<file path="src/rtl/uart_rx_frame.sv">
// ============================================================================
// Module   : uart_rx_frame
// Purpose  : UART receive framer. Synchronises the serial line, detects a
//            start bit, enables the external baud divider (bps_start) and
//            samples each bit on the rising edge of clk_bps (mid-bit).
//            Delivers the byte with a one-cycle strobe plus frame/parity
//            error flags.
// Options  : `define UART_RX_PARITY_EN to add an even-parity bit between the
//            data bits and the stop bit; otherwise parity_err is always 0.
// Revision : 1.0 - initial release
// ============================================================================
`default_nettype none

module uart_rx_frame #(
  parameter int DATA_BITS = 8
) (
  input  logic       clk,
  input  logic       rst,
  input  logic       rx,
  input  logic       clk_bps,
  output logic       bps_start,
  output logic [7:0] rx_data,
  output logic       rx_valid,
  output logic       frame_err,
  output logic       parity_err
);

  localparam logic [2:0] LAST_BIT  = 3'(DATA_BITS - 1);
  localparam int         ALIGN_SHR = 8 - DATA_BITS;

  typedef enum logic [2:0] {
    IDLE      = 3'd0,
    START     = 3'd1,
    DATA      = 3'd2,
`ifdef UART_RX_PARITY_EN
    PARITY    = 3'd3,
`endif
    STOP      = 3'd4,
    WAIT_IDLE = 3'd5
  } state_t;

  state_t     state;
  state_t     state_nxt;

  logic       rx_s1;
  logic       rx_s2;
  logic       rx_s3;
  logic       clk_bps_d;
  logic       tick;
  logic       fall_edge;

  logic [2:0] bit_cnt;
  logic [7:0] shift_reg;

  logic       bps_start_nxt;
  logic       shift_en;
  logic       cnt_clr;
  logic       done;

`ifdef UART_RX_PARITY_EN
  logic       par_cap;
  logic       par_bad;
`endif

  // Two-flop synchroniser on rx, a third stage for edge detection, and a
  // delayed copy of clk_bps so only its rising edge produces a tick.
  always_ff @(posedge clk) begin
    if (rst) begin
      rx_s1     <= 1'b0;
      rx_s2     <= 1'b0;
      rx_s3     <= 1'b0;
      clk_bps_d <= 1'b0;
    end else begin
      rx_s1     <= rx;
      rx_s2     <= rx_s1;
      rx_s3     <= rx_s2;
      clk_bps_d <= clk_bps;
    end
  end

  assign tick      = clk_bps & ~clk_bps_d;
  assign fall_edge = rx_s3 & ~rx_s2;

  // State register; reset parks in WAIT_IDLE so a low line cannot start a frame.
  always_ff @(posedge clk) begin
    if (rst) begin
      state <= WAIT_IDLE;
    end else begin
      state <= state_nxt;
    end
  end

  // Next-state decode and per-cycle control strobes for the datapath.
  always_comb begin
    state_nxt     = state;
    bps_start_nxt = bps_start;
    shift_en      = 1'b0;
    cnt_clr       = 1'b0;
    done          = 1'b0;
`ifdef UART_RX_PARITY_EN
    par_cap       = 1'b0;
`endif
    case (state)
      WAIT_IDLE: begin
        bps_start_nxt = 1'b0;
        if (rx_s2) begin
          state_nxt = IDLE;
        end
      end
      IDLE: begin
        if (fall_edge) begin
          state_nxt     = START;
          bps_start_nxt = 1'b1;
        end
      end
      START: begin
        if (tick) begin
          if (rx_s2) begin
            // Line back high at mid start bit: a glitch, not a frame.
            state_nxt     = IDLE;
            bps_start_nxt = 1'b0;
          end else begin
            state_nxt = DATA;
            cnt_clr   = 1'b1;
          end
        end
      end
      DATA: begin
        if (tick) begin
          shift_en = 1'b1;
          if (bit_cnt == LAST_BIT) begin
`ifdef UART_RX_PARITY_EN
            state_nxt = PARITY;
`else
            state_nxt = STOP;
`endif
          end
        end
      end
`ifdef UART_RX_PARITY_EN
      PARITY: begin
        if (tick) begin
          par_cap   = 1'b1;
          state_nxt = STOP;
        end
      end
`endif
      STOP: begin
        if (tick) begin
          done          = 1'b1;
          bps_start_nxt = 1'b0;
          // A low stop bit means a break or stuck line: wait for it to rise.
          state_nxt     = rx_s2 ? IDLE : WAIT_IDLE;
        end
      end
      default: begin
        state_nxt     = WAIT_IDLE;
        bps_start_nxt = 1'b0;
      end
    endcase
  end

  // Bit counter, shift register and registered outputs.
  always_ff @(posedge clk) begin
    if (rst) begin
      bit_cnt    <= 3'd0;
      shift_reg  <= 8'h00;
      bps_start  <= 1'b0;
      rx_data    <= 8'h00;
      rx_valid   <= 1'b0;
      frame_err  <= 1'b0;
      parity_err <= 1'b0;
    end else begin
      bps_start <= bps_start_nxt;
      rx_valid  <= done;

      // Clearing the shift register keeps stale bits out of the parity sum
      // when DATA_BITS < 8.
      if (cnt_clr) begin
        bit_cnt   <= 3'd0;
        shift_reg <= 8'h00;
      end else if (shift_en) begin
        bit_cnt   <= bit_cnt + 3'd1;
        shift_reg <= {rx_s2, shift_reg[7:1]};
      end

      if (done) begin
        rx_data   <= shift_reg >> ALIGN_SHR;
        frame_err <= ~rx_s2;
`ifdef UART_RX_PARITY_EN
        parity_err <= par_bad;
`else
        parity_err <= 1'b0;
`endif
      end else begin
        frame_err  <= 1'b0;
        parity_err <= 1'b0;
      end
    end
  end

`ifdef UART_RX_PARITY_EN
  // Even parity: the received bit XOR all data bits must be 0.
  always_ff @(posedge clk) begin
    if (rst) begin
      par_bad <= 1'b0;
    end else if (par_cap) begin
      par_bad <= rx_s2 ^ (^shift_reg);
    end
  end
`endif

endmodule

`default_nettype wire

</file>
<file path="config.mk">
export PLATFORM = ihp-sg13g2
export DESIGN_NAME = uart_rx_frame
export DESIGN_NICKNAME = d
export VERILOG_FILES = /design/src/rtl/uart_rx_frame.sv
export SDC_FILE = /design/constraint.sdc
export NUM_CORES = 1
export LEC_CHECK = 0
export BUFFER_PORTS_ARGS = -buffer_cell sg13g2_buf_2
export CELL_PAD_IN_SITES_DETAIL_PLACEMENT = 0
export CELL_PAD_IN_SITES_GLOBAL_PLACEMENT = 1
export CORE_UTILIZATION = 40
export CTS_CLUSTER_DIAMETER = 50
export DETAILED_ROUTE_END_ITERATION = 6
export PLACE_DENSITY_LB_ADDON = 0.1
export REMOVE_ABC_BUFFERS = 1
export SYNTH_ARGS = -nofsm -noshare
export SYNTH_HDL_FRONTEND = slang
export SYNTH_SLANG_ARGS = --single-unit
</file>
<file path="constraint.sdc">
create_clock -name clk -period 1.7 [get_ports clk]
set_input_delay 0.425 -clock clk [delete_from_list [all_inputs] [get_ports clk]]
set_output_delay 0.425 -clock clk [all_outputs]
set_load 0.05 [all_outputs]
</file>
<file path="ihp-sg13g2_excerpts/config.mk">
# Some lines of ihp-sg13g2/config.mk
# The design's config.mk overrides what is set with ?=.
export DONT_USE_CELLS += \
sg13g2_lgcp_1 \
sg13g2_sighold \
sg13g2_slgcp_1 \
sg13g2_dfrbp_2
export CORE_MARGIN ?= 17.5
export PLACE_DENSITY ?= 0.65
export MIN_ROUTING_LAYER    ?= Metal2
export MAX_ROUTING_LAYER    ?= Metal5
</file>
<file path="ihp-sg13g2_excerpts/tech.lef">
# Some lines of ihp-sg13g2/lef/sg13g2_tech.lef
LAYER Metal2
  TYPE ROUTING ;
  DIRECTION VERTICAL ;
  PITCH 0.48 ;
  WIDTH 0.20 ;
END Metal2
LAYER Metal3
  TYPE ROUTING ;
  DIRECTION HORIZONTAL ;
  PITCH 0.42 ;
  WIDTH 0.20 ;
END Metal3
LAYER Metal4
  TYPE ROUTING ;
  DIRECTION VERTICAL ;
  PITCH 0.48 ;
  WIDTH 0.20 ;
END Metal4
LAYER Metal5
  TYPE ROUTING ;
  DIRECTION HORIZONTAL ;
  PITCH 0.42 ;
  WIDTH 0.20 ;
END Metal5
# Some lines of ihp-sg13g2/lef/sg13g2_stdcell.lef
SITE CoreSite
  CLASS CORE ;
  SIZE 0.48 BY 3.78 ;
END CoreSite
</file>
<file path="ihp-sg13g2_excerpts/setRC.tcl">
# Some lines of ihp-sg13g2/setRC.tcl
# Resistance in kohm and capacitance in pF, per um of wire. Final timing uses extracted values instead.
set_layer_rc -layer Metal2 -resistance 2.53519E-03 -capacitance 1.69121E-04
set_layer_rc -layer Metal3 -resistance 1.54329E-03 -capacitance 1.82832E-04
set_layer_rc -layer Metal4 -resistance 6.31424E-04 -capacitance 1.66454E-04
set_layer_rc -layer Metal5 -resistance 6.84051E-04 -capacitance 8.57431E-05
set_wire_rc -signal -resistance 2.07259E-03 -capacitance 1.73072E-04
set_wire_rc -clock -resistance 2.48603E-03 -capacitance 1.44812E-04
</file>
<file path="ihp-sg13g2_excerpts/cells.lib">
/* An excerpt, not the whole library; the values are those that the flow read. It holds, for a
   selection of cell families, the type with the most instances after synthesis of the first run. It
   also covers part of the worst setup path after layout of the first run. Some of that path's arcs
   have their delay table, in full. Of an arc's conditions, only those that set its delay on the
   path are kept. Other cells, attributes and tables are omitted. */
/* ihp-sg13g2/lib/sg13g2_stdcell_typ_1p20V_25C.lib */
library (sg13g2_stdcell_typ_1p20V_25C) {
  delay_model : table_lookup;
  capacitive_load_unit (1,pf);
  leakage_power_unit : "1pW";
  time_unit : "1ns";
  voltage_unit : "1V";
  nom_temperature : 25;
  nom_voltage : 1.2;
  operating_conditions (sg13g2_stdcell_typ_1p20V_25C) {
    process : 1;
    temperature : 25;
    voltage : 1.2;
  }
  lu_table_template (TIMING_DELAY_7x7ds1) {
    variable_1 : input_net_transition;
    variable_2 : total_output_net_capacitance;
  }
  cell (sg13g2_a21oi_1) {
    area : 9.072;
    cell_leakage_power : 114.477;
    pin (Y) {
      direction : "output";
      function : "!((A1*A2)+B1)";
    }
    pin (A1) {
      direction : "input";
      capacitance : 0.00301392;
      rise_capacitance : 0.00298592;
      fall_capacitance : 0.00304192;
    }
    pin (A2) {
      direction : "input";
      capacitance : 0.00304949;
      rise_capacitance : 0.00309582;
      fall_capacitance : 0.00300316;
    }
    pin (B1) {
      direction : "input";
      capacitance : 0.00287829;
      rise_capacitance : 0.0029488;
      fall_capacitance : 0.00280779;
    }
  }
  cell (sg13g2_and2_1) {
    area : 9.072;
    cell_leakage_power : 137.61;
    pin (X) {
      direction : "output";
      function : "(A*B)";
      timing () {
        related_pin : "B";
        timing_sense : positive_unate;
        timing_type : combinational;
        cell_fall (TIMING_DELAY_7x7ds1) {
          index_1 ("0.0186, 0.0966, 0.174, 0.3294, 0.6408, 1.263, 2.5074");
          index_2 ("0.001, 0.0234, 0.039, 0.0648, 0.108, 0.18, 0.3");
          values ( \
            "0.0614448, 0.117965, 0.153018, 0.210706, 0.306659, 0.466508, 0.732921", \
            "0.0973659, 0.155017, 0.190214, 0.247848, 0.344, 0.503835, 0.770086", \
            "0.120862, 0.179861, 0.215178, 0.272913, 0.36892, 0.528953, 0.795142", \
            "0.154212, 0.216689, 0.252002, 0.309939, 0.406068, 0.566132, 0.832455", \
            "0.199945, 0.269128, 0.304506, 0.362277, 0.458214, 0.618285, 0.88465", \
            "0.256306, 0.336777, 0.373573, 0.431159, 0.526749, 0.68673, 0.952606", \
            "0.325908, 0.424188, 0.463893, 0.524454, 0.62005, 0.77953, 1.04597" \
          );
        }
      }
    }
    pin (A) {
      direction : "input";
      capacitance : 0.00254256;
      rise_capacitance : 0.00254437;
      fall_capacitance : 0.00254074;
    }
    pin (B) {
      direction : "input";
      capacitance : 0.00253612;
      rise_capacitance : 0.0025895;
      fall_capacitance : 0.00248274;
    }
  }
  cell (sg13g2_dfrbpq_1) {
    area : 48.9888;
    cell_leakage_power : 510.516;
    pin (Q) {
      direction : "output";
      function : "IQ";
    }
    pin (CLK) {
      direction : "input";
      capacitance : 0.00276968;
      rise_capacitance : 0.00296935;
      fall_capacitance : 0.00253673;
    }
    pin (D) {
      direction : "input";
      capacitance : 0.00141962;
      rise_capacitance : 0.00140953;
      fall_capacitance : 0.00142972;
    }
    pin (RESET_B) {
      direction : "input";
      capacitance : 0.00508666;
      rise_capacitance : 0.00509659;
      fall_capacitance : 0.00507838;
    }
    ff (IQ,IQN) {
      clear : "RESET_B'";
      clocked_on : "CLK";
      next_state : "D";
    }
  }
  cell (sg13g2_mux2_1) {
    area : 18.144;
    cell_leakage_power : 246.339;
    pin (X) {
      direction : "output";
      function : "(!S*A0)+(S*A1)";
      timing () {
        related_pin : "S";
        timing_sense : negative_unate;
        timing_type : combinational;
        when : "(A0 * !A1)";
        cell_fall (TIMING_DELAY_7x7ds1) {
          index_1 ("0.0186, 0.0966, 0.174, 0.3294, 0.6408, 1.263, 2.5074");
          index_2 ("0.001, 0.0234, 0.039, 0.0648, 0.108, 0.18, 0.3");
          values ( \
            "0.138607, 0.204684, 0.240811, 0.299048, 0.395457, 0.555442, 0.821987", \
            "0.171992, 0.237997, 0.274246, 0.332492, 0.428918, 0.58914, 0.855724", \
            "0.193266, 0.259153, 0.295551, 0.353757, 0.450214, 0.610351, 0.876965", \
            "0.223782, 0.289763, 0.326061, 0.384371, 0.480781, 0.640974, 0.90745", \
            "0.268417, 0.334422, 0.370815, 0.429111, 0.525507, 0.685743, 0.952196", \
            "0.330238, 0.396961, 0.433315, 0.491585, 0.588106, 0.748273, 1.01484", \
            "0.412935, 0.481315, 0.517845, 0.576458, 0.672935, 0.833431, 1.0999" \
          );
        }
      }
    }
    pin (A0) {
      direction : "input";
      capacitance : 0.00278055;
      rise_capacitance : 0.00282301;
      fall_capacitance : 0.00273808;
    }
    pin (A1) {
      direction : "input";
      capacitance : 0.00288461;
      rise_capacitance : 0.0029269;
      fall_capacitance : 0.00284232;
    }
    pin (S) {
      direction : "input";
      capacitance : 0.00505031;
      rise_capacitance : 0.00509659;
      fall_capacitance : 0.00500403;
    }
  }
  cell (sg13g2_nand2b_1) {
    area : 9.072;
    cell_leakage_power : 128.618;
    pin (Y) {
      direction : "output";
      function : "!(!A_N*B)";
    }
    pin (A_N) {
      direction : "input";
      capacitance : 0.00224218;
      rise_capacitance : 0.0022721;
      fall_capacitance : 0.00221226;
    }
    pin (B) {
      direction : "input";
      capacitance : 0.00302537;
      rise_capacitance : 0.00314371;
      fall_capacitance : 0.00290704;
    }
  }
}
</file>
### Word-level counts from Yosys, hierarchy flattened

Cells that the tools add are included.

* logic and storage cells: 55
* bits in registers: 29
* bits of input ports: 4
* output and inout bits: 12

* reduce and logical (&&, ||, !) cells: 5
* bitwise logic cells: 6
* equal/unequal tests: 12
* add/sub/neg operators: 1
* muxes and demuxes: 20

Operators with widths (count)
* 2-to-1 mux 3 bit: 7
* case mux 3 bit (5 select lines): 1
* inequality test 2 bit (second input constant): 7
* 2-to-1 mux 1 bit: 10
* equality test 3 bit (second input constant): 3
* AND reduction 6 bit: 1
* AND reduction 5 bit: 1
* NOT 1 bit: 4
* case mux 1 bit (4 select lines): 1
* OR reduction 2 bit: 2
* adder 3 x 1 -> 3 bit (second input constant): 1
* equality test 3 x 1 -> 1 bit (second input constant): 1
* equality test 3 x 2 -> 1 bit (second input constant): 1
* logical NOT 3 bit: 1
* AND 1 bit: 2
* 2-to-1 mux 2 bit: 1

### Depth between registers and ports, before layout

Gate-level depths: netlist of the first run.

* word-level depth: 6
* mapped depth: 6
* mapped depth without buffers: 4

### Worst setup path before layout of the first run

No wires, ideal clock.

* path kind: in2reg
* from: input clk_bps
* to: register shift_reg[7]
* buffers on the path: 1
* stages on the path: 5
* slack: 613 ps
* arrival time: 970 ps
* path through: nand2b_2 nor3_2 buf_4 mux2_1 and2_1

* word-level cells in the longest chain between the ends: 4

Ends and longest elaborated chain
* start, declared: RTL line 20 `input logic clk_bps,`
* AND 1 bit (*): RTL line 81 `assign tick = clk_bps & ~clk_bps_d;`
* 2-to-1 mux 1 bit: RTL line 117 `if (tick) begin`
* 2-to-1 mux 1 bit: RTL line 103 `case (state)`
* OR reduction 2 bit (no source line)
* end signal, assigned: RTL line 184 `shift_reg <= {rx_s2, shift_reg[7:1]};`
* end, declared: RTL line 53 `logic [7:0] shift_reg;`

Mark *: on every way between the ends. The rest lies on a longest branch, timed or not.
A chain may end at the register's enable or synchronous reset.

### Worst setup path after layout of the first run

* from: input clk_bps
* to: register shift_reg[5]

Same word-level chain as after synthesis.

### Cells and area after synthesis of the first run, for the excerpt's cell types

Cells by type
* dfrbpq_1: count 29, total area 1420.7 µm²
* a21oi_1: count 14, total area 127.0 µm²
* and2_1: count 12, total area 108.9 µm²
* nand2b_1: count 12, total area 108.9 µm²
* mux2_1: count 8, total area 145.2 µm²
* types not in the excerpt (22): count 65, total area 622.3 µm²
* total: count 140, total area 2532.9 µm²

### Worst setup path after layout of the first run, arc by arc

With extracted wires. A load is pins plus wire; the timer also models wire resistance, so a delay can differ from the table's value at that load.

* path kind: in2reg
* input arrival: 0.4250 ns

Arcs
* buf_2: pins A -> X, edges rise -> rise, input wire delay 0.0000 ns, input transition 0.0001 ns, fanout 3, output load 0.0133 pF, arc delay 0.0659 ns
* nand2b_2: pins B -> Y, edges rise -> fall, input wire delay 0.0002 ns, input transition 0.0369 ns, fanout 7, output load 0.0350 pF, arc delay 0.1110 ns
* nor3_2: pins B -> Y, edges fall -> rise, input wire delay 0.0004 ns, input transition 0.1153 ns, fanout 2, output load 0.0120 pF, arc delay 0.1437 ns
* buf_1: pins A -> X, edges rise -> rise, input wire delay 0.0002 ns, input transition 0.1186 ns, fanout 8, output load 0.0563 pF, arc delay 0.2466 ns
* mux2_1: pins S -> X, edges rise -> fall, input wire delay 0.0008 ns, input transition 0.2334 ns, fanout 1, output load 0.0034 pF, arc delay 0.2120 ns
* and2_1: pins B -> X, edges fall -> fall, input wire delay 0.0000 ns, input transition 0.0363 ns, fanout 1, output load 0.0031 pF, arc delay 0.0749 ns

* arrival time: 1.2808 ns
* required time: 1.8086 ns
* slack: 0.5277 ns

==> out/summary.md, run 1 <==
• dfrbpq_1 — library cell occupying the most area in the post-synthesis netlist
• 0.156 — switching share of power
• 2350 uV — worst voltage drop across the vdd grid
• 364 — number of fill cells
• 0.00289 ns — Max Clock Skew
• 0.266 — Clk pwr share
• 29 — clock sinks
• 0.047 — Combinational Power Share
• 1.15 mW — cell-internal power
• 0 — cts repair resizes
• 0.561 — area share of the largest cell type after synthesis
• 0.119 — Global Route Metal2 Usage
• 0.468 — routability congestion estimate from global placement
• clk_bps — CP Launch Point
• 19.0 um — average wire per standard cell
• 2.68 mm — hpwl dp
• 0 — DRT antenna net count
• 140 — post-synthesis cell count
• 9 — TritonCTS Buffers
• 1.36 mW — total power
• 0.423 — initial core utilization
• 1 — number of warning messages in the yosys log
• 997 — total number of vias
• 3.71 mm — final routed wirelength across all metal layers
• 8 — worst-path fanout max
• buf_4 — root buf cell
• flop to flop — Hold/Removal Path Class
• input port to flop — kind of critical path
• dfrbpq_1, mux2_1, a21oi_1, and2_1, nand2b_1 — cell types occupying the most area after synthesis
• 2530 um2 — area of the mapped netlist
• 1.81 ns — critical path required time
• 4 — 1st-pass router iterations
• 14 — number of buffers added on ports
• 16 — count of pins on the block boundary
• 29 — FF+latch count, synth
• rx_s1 — min-delay src
• 0 — final hold vios
• 0.0711 — GRT Metal3 Usage
• 0 — Metal4 Track Usage GR
• 0.233 ns — worst slew pin tran
• 5990 um2 — placeable core region
• 0.690 — Tcrit/Tclk final
• 0 — residual DRC count
• 0.22 ns — later-pin clock latency in the skew report
• 0 — global-route congestion overflow total
• 1.28 ns — data arrival time of the worst path
• false — unrepaired setup endpoints after global routing
• 0.0460 — Tot GR Track Use
• 13100 um2 — Die Area
• buf_2 -> nand2b_2 -> nor3_2 -> buf_1 -> mux2_1 -> and2_1 — sequence of cells on the critical path
• 0.853 GHz — max frequency
• 0 — final number of max-transition violations
• 2 — Clock Path Buffers
• 0 ns — setup TNS
• 58 — initial DRC count
• 0.04 ns — clock-pin slew of the registers on the worst-case setup and hold paths
• 0 — number of max-cap violations
• 1.17 ns — min cycle time layout
• 9 — largest net degree at the start of global routing
• 1047 — vias in the first global route
• 115 um — Die W
• 0 — hold-fix buffers at CTS
• 0 — total inserted antenna cells
• 0.687 — sequential fraction of design power
• 115 um — Vert. Die Dim
• 0.25 ns — CP peak stage delay
• buf_1 — highest-delay cell along the critical path
• 0.138 — layout cell share with drive strength beyond 1
• 0 — pins over their fanout limit
• 18.1 um2 — Post-Syn Area per Cell
• 0 — number of tap cells added at floorplan
• state[1] — launch point of the worst reg-to-reg path
• 0.561 — sequential element share of the synthesized area
• 17.7% — layout overhead on the synthesized area
• input port — startpoint types
• Metal2 — most used routing layer
• 6.22 mm — wire length of the first global-routing pass
• 0 — antenna violations before repair
• 3 — maximum level of the CTS H-tree
• 0 — number of setup buffers added after CTS
• dfrbpq_1 — most common flop cell mapped by yosys
• 198 — Post-layout nets
• flop — nature of the critical path endpoint
• completed — result of the run
• 457 nW/um2 — power per unit of standard cell area
• 0 — final setup violation count
• 27 — number of distinct library cell variants in the gate-level netlist after synthesis
• 0.907 — worst max-slew margin expressed relative to the limit
• 0.212 mW — sw power
• 5.11 — routed via count divided by cell count
• 20 — standard-cell row count
• 195 nW — leakage power summed over all cells
• done — CTS tree
-- through the flow --
stage,cells,cell area [um2],util,hold slack (ns),setup WS [ns]
6_report,195,2980,0.498,0.257,0.528
5_1_grt,195,2980,0.498,0.267,0.448
4_1_cts,195,2980,0.498,0.255,0.523
3_5_place_dp,183,2830,0.473,0.248,0.282
3_3_place_gp,183,2830,0.473,0.248,0.290
2_1_floorplan,159,2630,-,0.243,0.491
-- synthesized netlist by cell type, types with 3 or more instances --
cell type / n
a21oi_1: 14
and2_1: 12
buf_1: 3
buf_2: 3
dfrbpq_1: 29
inv_1: 5
mux2_1: 8
nand2_1: 12
nand2b_1: 12
nor2_1: 5
nor2b_1: 6
nor4_1: 8
o21ai_1: 5
-- power by group through the flow --
stage | Combinational [mW] | Clock (mW) | Sequential, mW
after floorplan | 0.0389 | 0 | 0.947
after global placement | 0.0625 | 0 | 0.944
after detailed placement | 0.0629 | 0 | 0.944
after CTS | 0.0633 | 0.378 | 0.934
after global routing | 0.0732 | 0.411 | 0.935
final | 0.0640 | 0.363 | 0.935
-- kinds of logic after synthesis --
logic type | synth area share
compound gates | 0.0723
xor+xnor | 0.0172
buf+inv | 0.0509
flops | 0.561
mux | 0.0573
other cells | 0.00573
simple gates | 0.236
-- final cells by class --
type / count / area (um2) / share of cell area
tie: 30 / 218 / 0.0730
multi-input combinational: 95 / 969 / 0.325
clock buffer: 9 / 131 / 0.0438
timing repair buffer: 24 / 200 / 0.0670
sequential: 29 / 1420 / 0.477
clock inverter: 3 / 16.3 / 0.00548
inverter: 5 / 27.2 / 0.00913
-- routing by layer --
metal   share of wire  wire length, um  vias up
Metal4          0.018               67        0
Metal3           0.43             1600       13
Metal1              -                -      567
Metal2           0.55             2040      417
Metal5              0                0        -
-- cells in the final DEF (no fill, tap or decap), types with 2 or more instances in the layout --
master    count
buf_4         9
nor4_1        8
nor3_1        2
a21oi_1      14
tiehi        29
nor2b_1       6
dfrbpq_1     29
xor2_1        2
and2_1       12
nand2b_1     12
inv_1         8
nor3_2        2
o21ai_1       5
buf_1        10
buf_2        14
nor2_1        5
mux2_1        8
nand2_1      12
-- worst max-delay path, delay by kind of cell --
kind | cells | cell delay (ns)
buffers and inverters | 2 | 0.32
multiplexers | 1 | 0.21
AND/OR/NAND/NOR | 3 | 0.32
-- final timing paths --
path	slack, ns	cells past startpoint	end
setup / recovery	0.53	6	shift_reg[5]
hold / removal	0.26	1	rx_s2
setup reg to reg	0.55	5	shift_reg[5]
hold reg to reg	0.26	1	rx_s2
Power figures use the tool's default switching activity.
==> run 2: changes to the inputs <==
==> constraint.sdc (replaced) <==
create_clock -name clk -period 1.2 [get_ports clk]
set_input_delay 0.3 -clock clk [delete_from_list [all_inputs] [get_ports clk]]
set_output_delay 0.3 -clock clk [all_outputs]
set_load 0.05 [all_outputs]
==> out/summary.md, run 2 (synthesis results as in run 1) <==
• false — unrepaired setup endpoints after global routing, unchanged
• 0 — final hold vios, unchanged
• 0.159 — layout cell share with drive strength beyond 1, was 0.138
• 2920 um2 — post-detailed-placement cell area, was 2830 um2
• 4 — 1st-pass router iterations, unchanged
• 0 — antenna violations before repair, unchanged
• flop — startpoint types, was input port
• 115 um — Vert. Die Dim, unchanged
• 7 — worst-path fanout max, was 8
• 18.9 um — average wire per standard cell, was 19.0 um
• 0 — total inserted antenna cells, unchanged
• 0.467 — routability congestion estimate from global placement, was 0.468
• 16 — count of pins on the block boundary, unchanged
• 0 — number of tap cells added at floorplan, unchanged
• 1.28 ns — critical path required time, was 1.81 ns
• 0 — global-route congestion overflow total, unchanged
• buf_4 — root buf cell, unchanged
• 5990 um2 — placeable core region, unchanged
• 0.971 GHz — max frequency
• 29 — clock sinks, unchanged
• 115 um — Die W, unchanged
• 13100 um2 — Die Area, unchanged
• 44 — initial DRC count, was 58
• 0.213 ns — worst slew pin tran, was 0.233 ns
• 635 nW/um2 — power per unit of standard cell area, was 457 nW/um2
• 1.03 ns — min cycle time layout
• 0.232 ns — final hold slack, was 0.257 ns
• 0.0469 — Tot GR Track Use, was 0.0460
• 0 — final setup violation count, unchanged
• input port to flop — Hold/Removal Path Class, was flop to flop
• 9 — largest net degree at the start of global routing, unchanged
• 0 ns — setup TNS, unchanged
• flop — nature of the critical path endpoint, unchanged
• 14 — number of buffers added on ports, unchanged
• 1.94 mW — total power, was 1.36 mW
• 11100 uV — worst voltage drop across the vdd grid, was 2350 uV
• 0 — pins over their fanout limit, unchanged
• 0 — residual DRC count, unchanged
• 9 — TritonCTS Buffers, unchanged
• 193 nW — leakage power summed over all cells, was 195 nW
• 1076 — vias in the first global route, was 1047
• 0 — number of setup buffers added after CTS, unchanged
• 0 — DRT antenna net count, unchanged
• 20.9% — layout overhead on the synthesized area, was 17.7%
• 0 — final number of max-transition violations, unchanged
• 0 — number of max-cap violations, unchanged
• 0.00479 ns — Max Clock Skew, was 0.00289 ns
• 5.09 — routed via count divided by cell count, was 5.11
• dfrbpq_1, tiehi, buf_2 — highest-count cells in the layout ignoring fill and taps, was dfrbpq_1, tiehi, a21oi_1, buf_2
• 20 — standard-cell row count, unchanged
• 1024 — total number of vias, was 997
• 0.22 ns — later-pin clock latency in the skew report, about the same
• 2.87 mm — hpwl dp, was 2.68 mm
• 0.17 ns — flop-to-flop setup slack, was 0.55 ns
• 0.858 — Tcrit/Tclk final
• 3.80 mm — final routed wirelength across all metal layers, was 3.71 mm
• completed — result of the run, unchanged
• done — CTS tree, unchanged
• 1.11 ns — data arrival time of the worst path, was 1.28 ns
• 0 — hold-fix buffers at CTS, unchanged
• 0.04 ns — clock-pin slew of the registers on the worst-case setup and hold paths, about the same
• 0.915 — worst max-slew margin expressed relative to the limit, was 0.907
• 3060 um2 — final design instance area without fill, was 2980 um2
• 0 — cts repair resizes, unchanged
• 2 — Clock Path Buffers, unchanged
• 3 — maximum level of the CTS H-tree, unchanged
• 6.39 mm — wire length of the first global-routing pass, was 6.22 mm
• 204 — Post-layout nets, was 198
• 0.423 — initial core utilization, unchanged
• flop to flop — kind of critical path, was input port to flop
## run 2: critical path, cell delays in order (launching register included)
cell	delay, ns
dfrbpq_1	0.27
buf_1	0.15
nor2b_1	0.16
a21oi_1	0.09
nor2b_1	0.09
nor4_1	0.13
## run 2: routing by layer
metal | wire length (um) | global-route usage
Metal2 | 1970 | 0.116
Metal4 | 81 | 0
Metal3 | 1750 | 0.0762
Metal5 | 0 | 0
## run 2: power by group
| part | internal, mW | switching, mW | total (mW) |
|---|---|---|---|
| Clock | 0.281 | 0.239 | 0.520 |
| Combinational | 0.0385 | 0.0606 | 0.0992 |
| Sequential | 1.31 | 0.00920 | 1.32 |
## run 2: final timing paths
path | startpoint | to | cells past startpoint
max | state[0] | state[1] | 5
min | rx | rx_s1 | 2
max reg2reg | state[0] | state[1] | 5
min reg2reg | rx_s1 | rx_s2 | 1
## run 2: area by class of cell
cell class / count / area (um2)
Fill cell: 357 / 2920
Tie cell: 30 / 218
Inverter: 5 / 27.2
Timing Repair Buffer: 30 / 281
Sequential cell: 29 / 1420
Clock inverter: 3 / 16.3
Clock buffer: 9 / 131
Multi-Input combinational cell: 95 / 969
## run 2: per-stage QoR
| stage | utilization | std cells | worst slack (ns) |
|---|---|---|---|
| 3_5_place_dp | 0.487 | 189 | 0.103 |
| 5_1_grt | 0.512 | 201 | 0.0965 |
| 3_3_place_gp | 0.487 | 189 | 0.127 |
| 2_1_floorplan | - | 159 | 0.116 |
| 6_report | 0.512 | 201 | 0.171 |
| 4_1_cts | 0.512 | 201 | 0.178 |
==> run 3: changes to the inputs <==
--- a/config.mk
+++ b/config.mk
@@ -8,6 +8,7 @@
 export BUFFER_PORTS_ARGS = -buffer_cell sg13g2_buf_2
 export CELL_PAD_IN_SITES_DETAIL_PLACEMENT = 0
 export CELL_PAD_IN_SITES_GLOBAL_PLACEMENT = 1
+export CORE_MARGIN = 17
 export CORE_UTILIZATION = 40
 export CTS_CLUSTER_DIAMETER = 50
 export DETAILED_ROUTE_END_ITERATION = 6
==> out/summary.md, run 3 (synthesis results as in run 1) <==
• 0.221 ns — worst slew pin tran, was 0.213 ns
• false — unrepaired setup endpoints after global routing, unchanged
• completed — result of the run, unchanged
• 969 um2 — footprint of the multi-input gates, unchanged
• 1.63 mW — cell-internal power, about the same
• 20.9% — layout overhead on the synthesized area, unchanged
• flop to flop — kind of critical path, unchanged
• 9 — largest net degree at the start of global routing, unchanged
• 0 — cts repair resizes, unchanged
• 0.052 — Combinational Power Share, was 0.051
• 189 — placed cell count, unchanged
• 0 — global-route congestion overflow total, unchanged
• 0.467 — routability congestion estimate from global placement, about the same
• 0 ns — setup TNS, unchanged
• 0.21 ns — later-pin clock latency in the skew report, was 0.22 ns
• 0.299 mW — sw power, was 0.309 mW
• flop — startpoint types, unchanged
• 1.27 ns — critical path required time, was 1.28 ns
• 0.04 ns — clock-pin slew of the registers on the worst-case setup and hold paths, about the same
• 0.864 — Tcrit/Tclk final, was 0.858
• 12900 um2 — Die Area, was 13100 um2
• 0.685 — sequential fraction of design power, was 0.681
• 0.423 — initial core utilization, unchanged
• 204 — Post-layout nets, unchanged
• 0 — pins over their fanout limit, unchanged
• 631 nW/um2 — power per unit of standard cell area, was 635 nW/um2
• 0 — total inserted antenna cells, unchanged
• 14 — number of buffers added on ports, unchanged
• 0 — number of tap cells added at floorplan, unchanged
• 0 — number of setup buffers added after CTS, unchanged
• state[0] — CP Launch Point, unchanged
• 29 — clock sinks, unchanged
• 1.11 ns — data arrival time of the worst path, about the same
• 2.93 mm — hpwl dp, was 2.87 mm
• 0 — final setup violation count, unchanged
• 0.0465 — Tot GR Track Use, was 0.0469
• 0.512 — final standard cell utilization of the core, unchanged
• 6.44 mm — wire length of the first global-routing pass, was 6.39 mm
• 1420 um2 — area taken by flip-flops and latches, unchanged
• 0.155 — switching share of power, was 0.159
• 114 um — Die W, was 115 um
• 9 — TritonCTS Buffers, unchanged
• 114 um — Vert. Die Dim, was 115 um
• 0 — final hold vios, unchanged
• 0.263 — Clk pwr share, was 0.268
• done — CTS tree, unchanged
• 0.964 GHz — max frequency, was 0.971 GHz
• 16 — count of pins on the block boundary, unchanged
• 0 — residual DRC count, unchanged
• state[0] — launch point of the worst reg-to-reg path, unchanged
• 0 — number of max-cap violations, unchanged
• 4 — 1st-pass router iterations, unchanged
• 20 — standard-cell row count, unchanged
• buf_4 — root buf cell, unchanged
• flop — nature of the critical path endpoint, unchanged
• 5.08 — routed via count divided by cell count, was 5.09
• 1102 — vias in the first global route, was 1076
• 192 nW — leakage power summed over all cells, was 193 nW
• 44 — initial DRC count, unchanged
• 7 — worst-path fanout max, unchanged
• input port to flop — Hold/Removal Path Class, unchanged
• 3.85 mm — final routed wirelength across all metal layers, was 3.80 mm
• 2 — Clock Path Buffers, unchanged
• 0 — hold-fix buffers at CTS, unchanged
• 201 — count of placed standard cells in the final layout, fillers left out, unchanged
• 3220 uV — worst voltage drop across the vdd grid, was 11100 uV
• 1021 — total number of vias, was 1024
• rx — min-delay src, unchanged
• 0 — DRT antenna net count, unchanged
• 0 — antenna violations before repair, unchanged
• 19.2 um — average wire per standard cell, was 18.9 um
• 0.00238 ns — Max Clock Skew, was 0.00479 ns
• 1.04 ns — min cycle time layout, was 1.03 ns
• 0 — final number of max-transition violations, unchanged
• dfrbpq_1, tiehi, buf_2 — highest-count cells in the layout ignoring fill and taps, unchanged
• 0.912 — worst max-slew margin expressed relative to the limit, was 0.915
• 0.159 — layout cell share with drive strength beyond 1, unchanged
• 5990 um2 — placeable core region, unchanged
• 369 — number of fill cells, was 357
• 3 — maximum level of the CTS H-tree, unchanged
-- run 3: worst paths after layout --
| check | endpoint | slack (ns) | cells past startpoint |
|---|---|---|---|
| worst min register to register | rx_s2 | 0.26 | 1 |
| worst min-delay path | rx_s1 | 0.24 | 2 |
| worst max register to register | state[1] | 0.16 | 5 |
| worst max-delay path | state[1] | 0.16 | 5 |
-- run 3: layer usage --
| layer | vias up | global-route usage | wire (um) | part of all wire |
|---|---|---|---|---|
| Metal1 | 584 | - | - | - |
| Metal2 | 426 | 0.114 | 2030 | 0.53 |
| Metal3 | 11 | 0.0766 | 1790 | 0.46 |
| Metal4 | 0 | 0 | 33 | 0.0086 |
| Metal5 | - | 0 | 0 | 0 |
-- run 3: power groups by stage --
stage / Clock [mW] / Sequential, mW / Combinational [mW]
after CTS: 0.530 / 1.32 / 0.0993
after detailed placement: 0 / 1.34 / 0.0990
after floorplan: 0 / 1.34 / 0.0551
final: 0.509 / 1.32 / 0.100
after global routing: 0.573 / 1.32 / 0.113
after global placement: 0 / 1.34 / 0.0964
-- run 3: worst max-delay path, stage by stage, from the launching register on --
cell and delay, ns:
dfrbpq_1 0.27, buf_1 0.15, nor2b_1 0.16, a21oi_1 0.09, nor2b_1 0.09, nor4_1 0.13
-- run 3: final cells by class --
| cell class | instances | share of cell area |
|---|---|---|
| inverters | 5 | 0.00889 |
| multi-input cells | 95 | 0.316 |
| clock buffers | 9 | 0.0427 |
| clock inverters | 3 | 0.00533 |
| tie cells | 30 | 0.0711 |
| repair buffers | 30 | 0.0918 |
| flip-flops and latches | 29 | 0.464 |
-- run 3: per-stage QoR --
stage	hold slack (ns)	power, mW	instance area, um2	setup WS (ns)
floorplan	0.243	1.40	2630	0.116
global placement	0.249	1.43	2920	0.127
detailed placement	0.249	1.44	2920	0.110
CTS	0.231	1.95	3060	0.154
global route	0.227	2.01	3060	0.0575
finish	0.238	1.93	3060	0.163
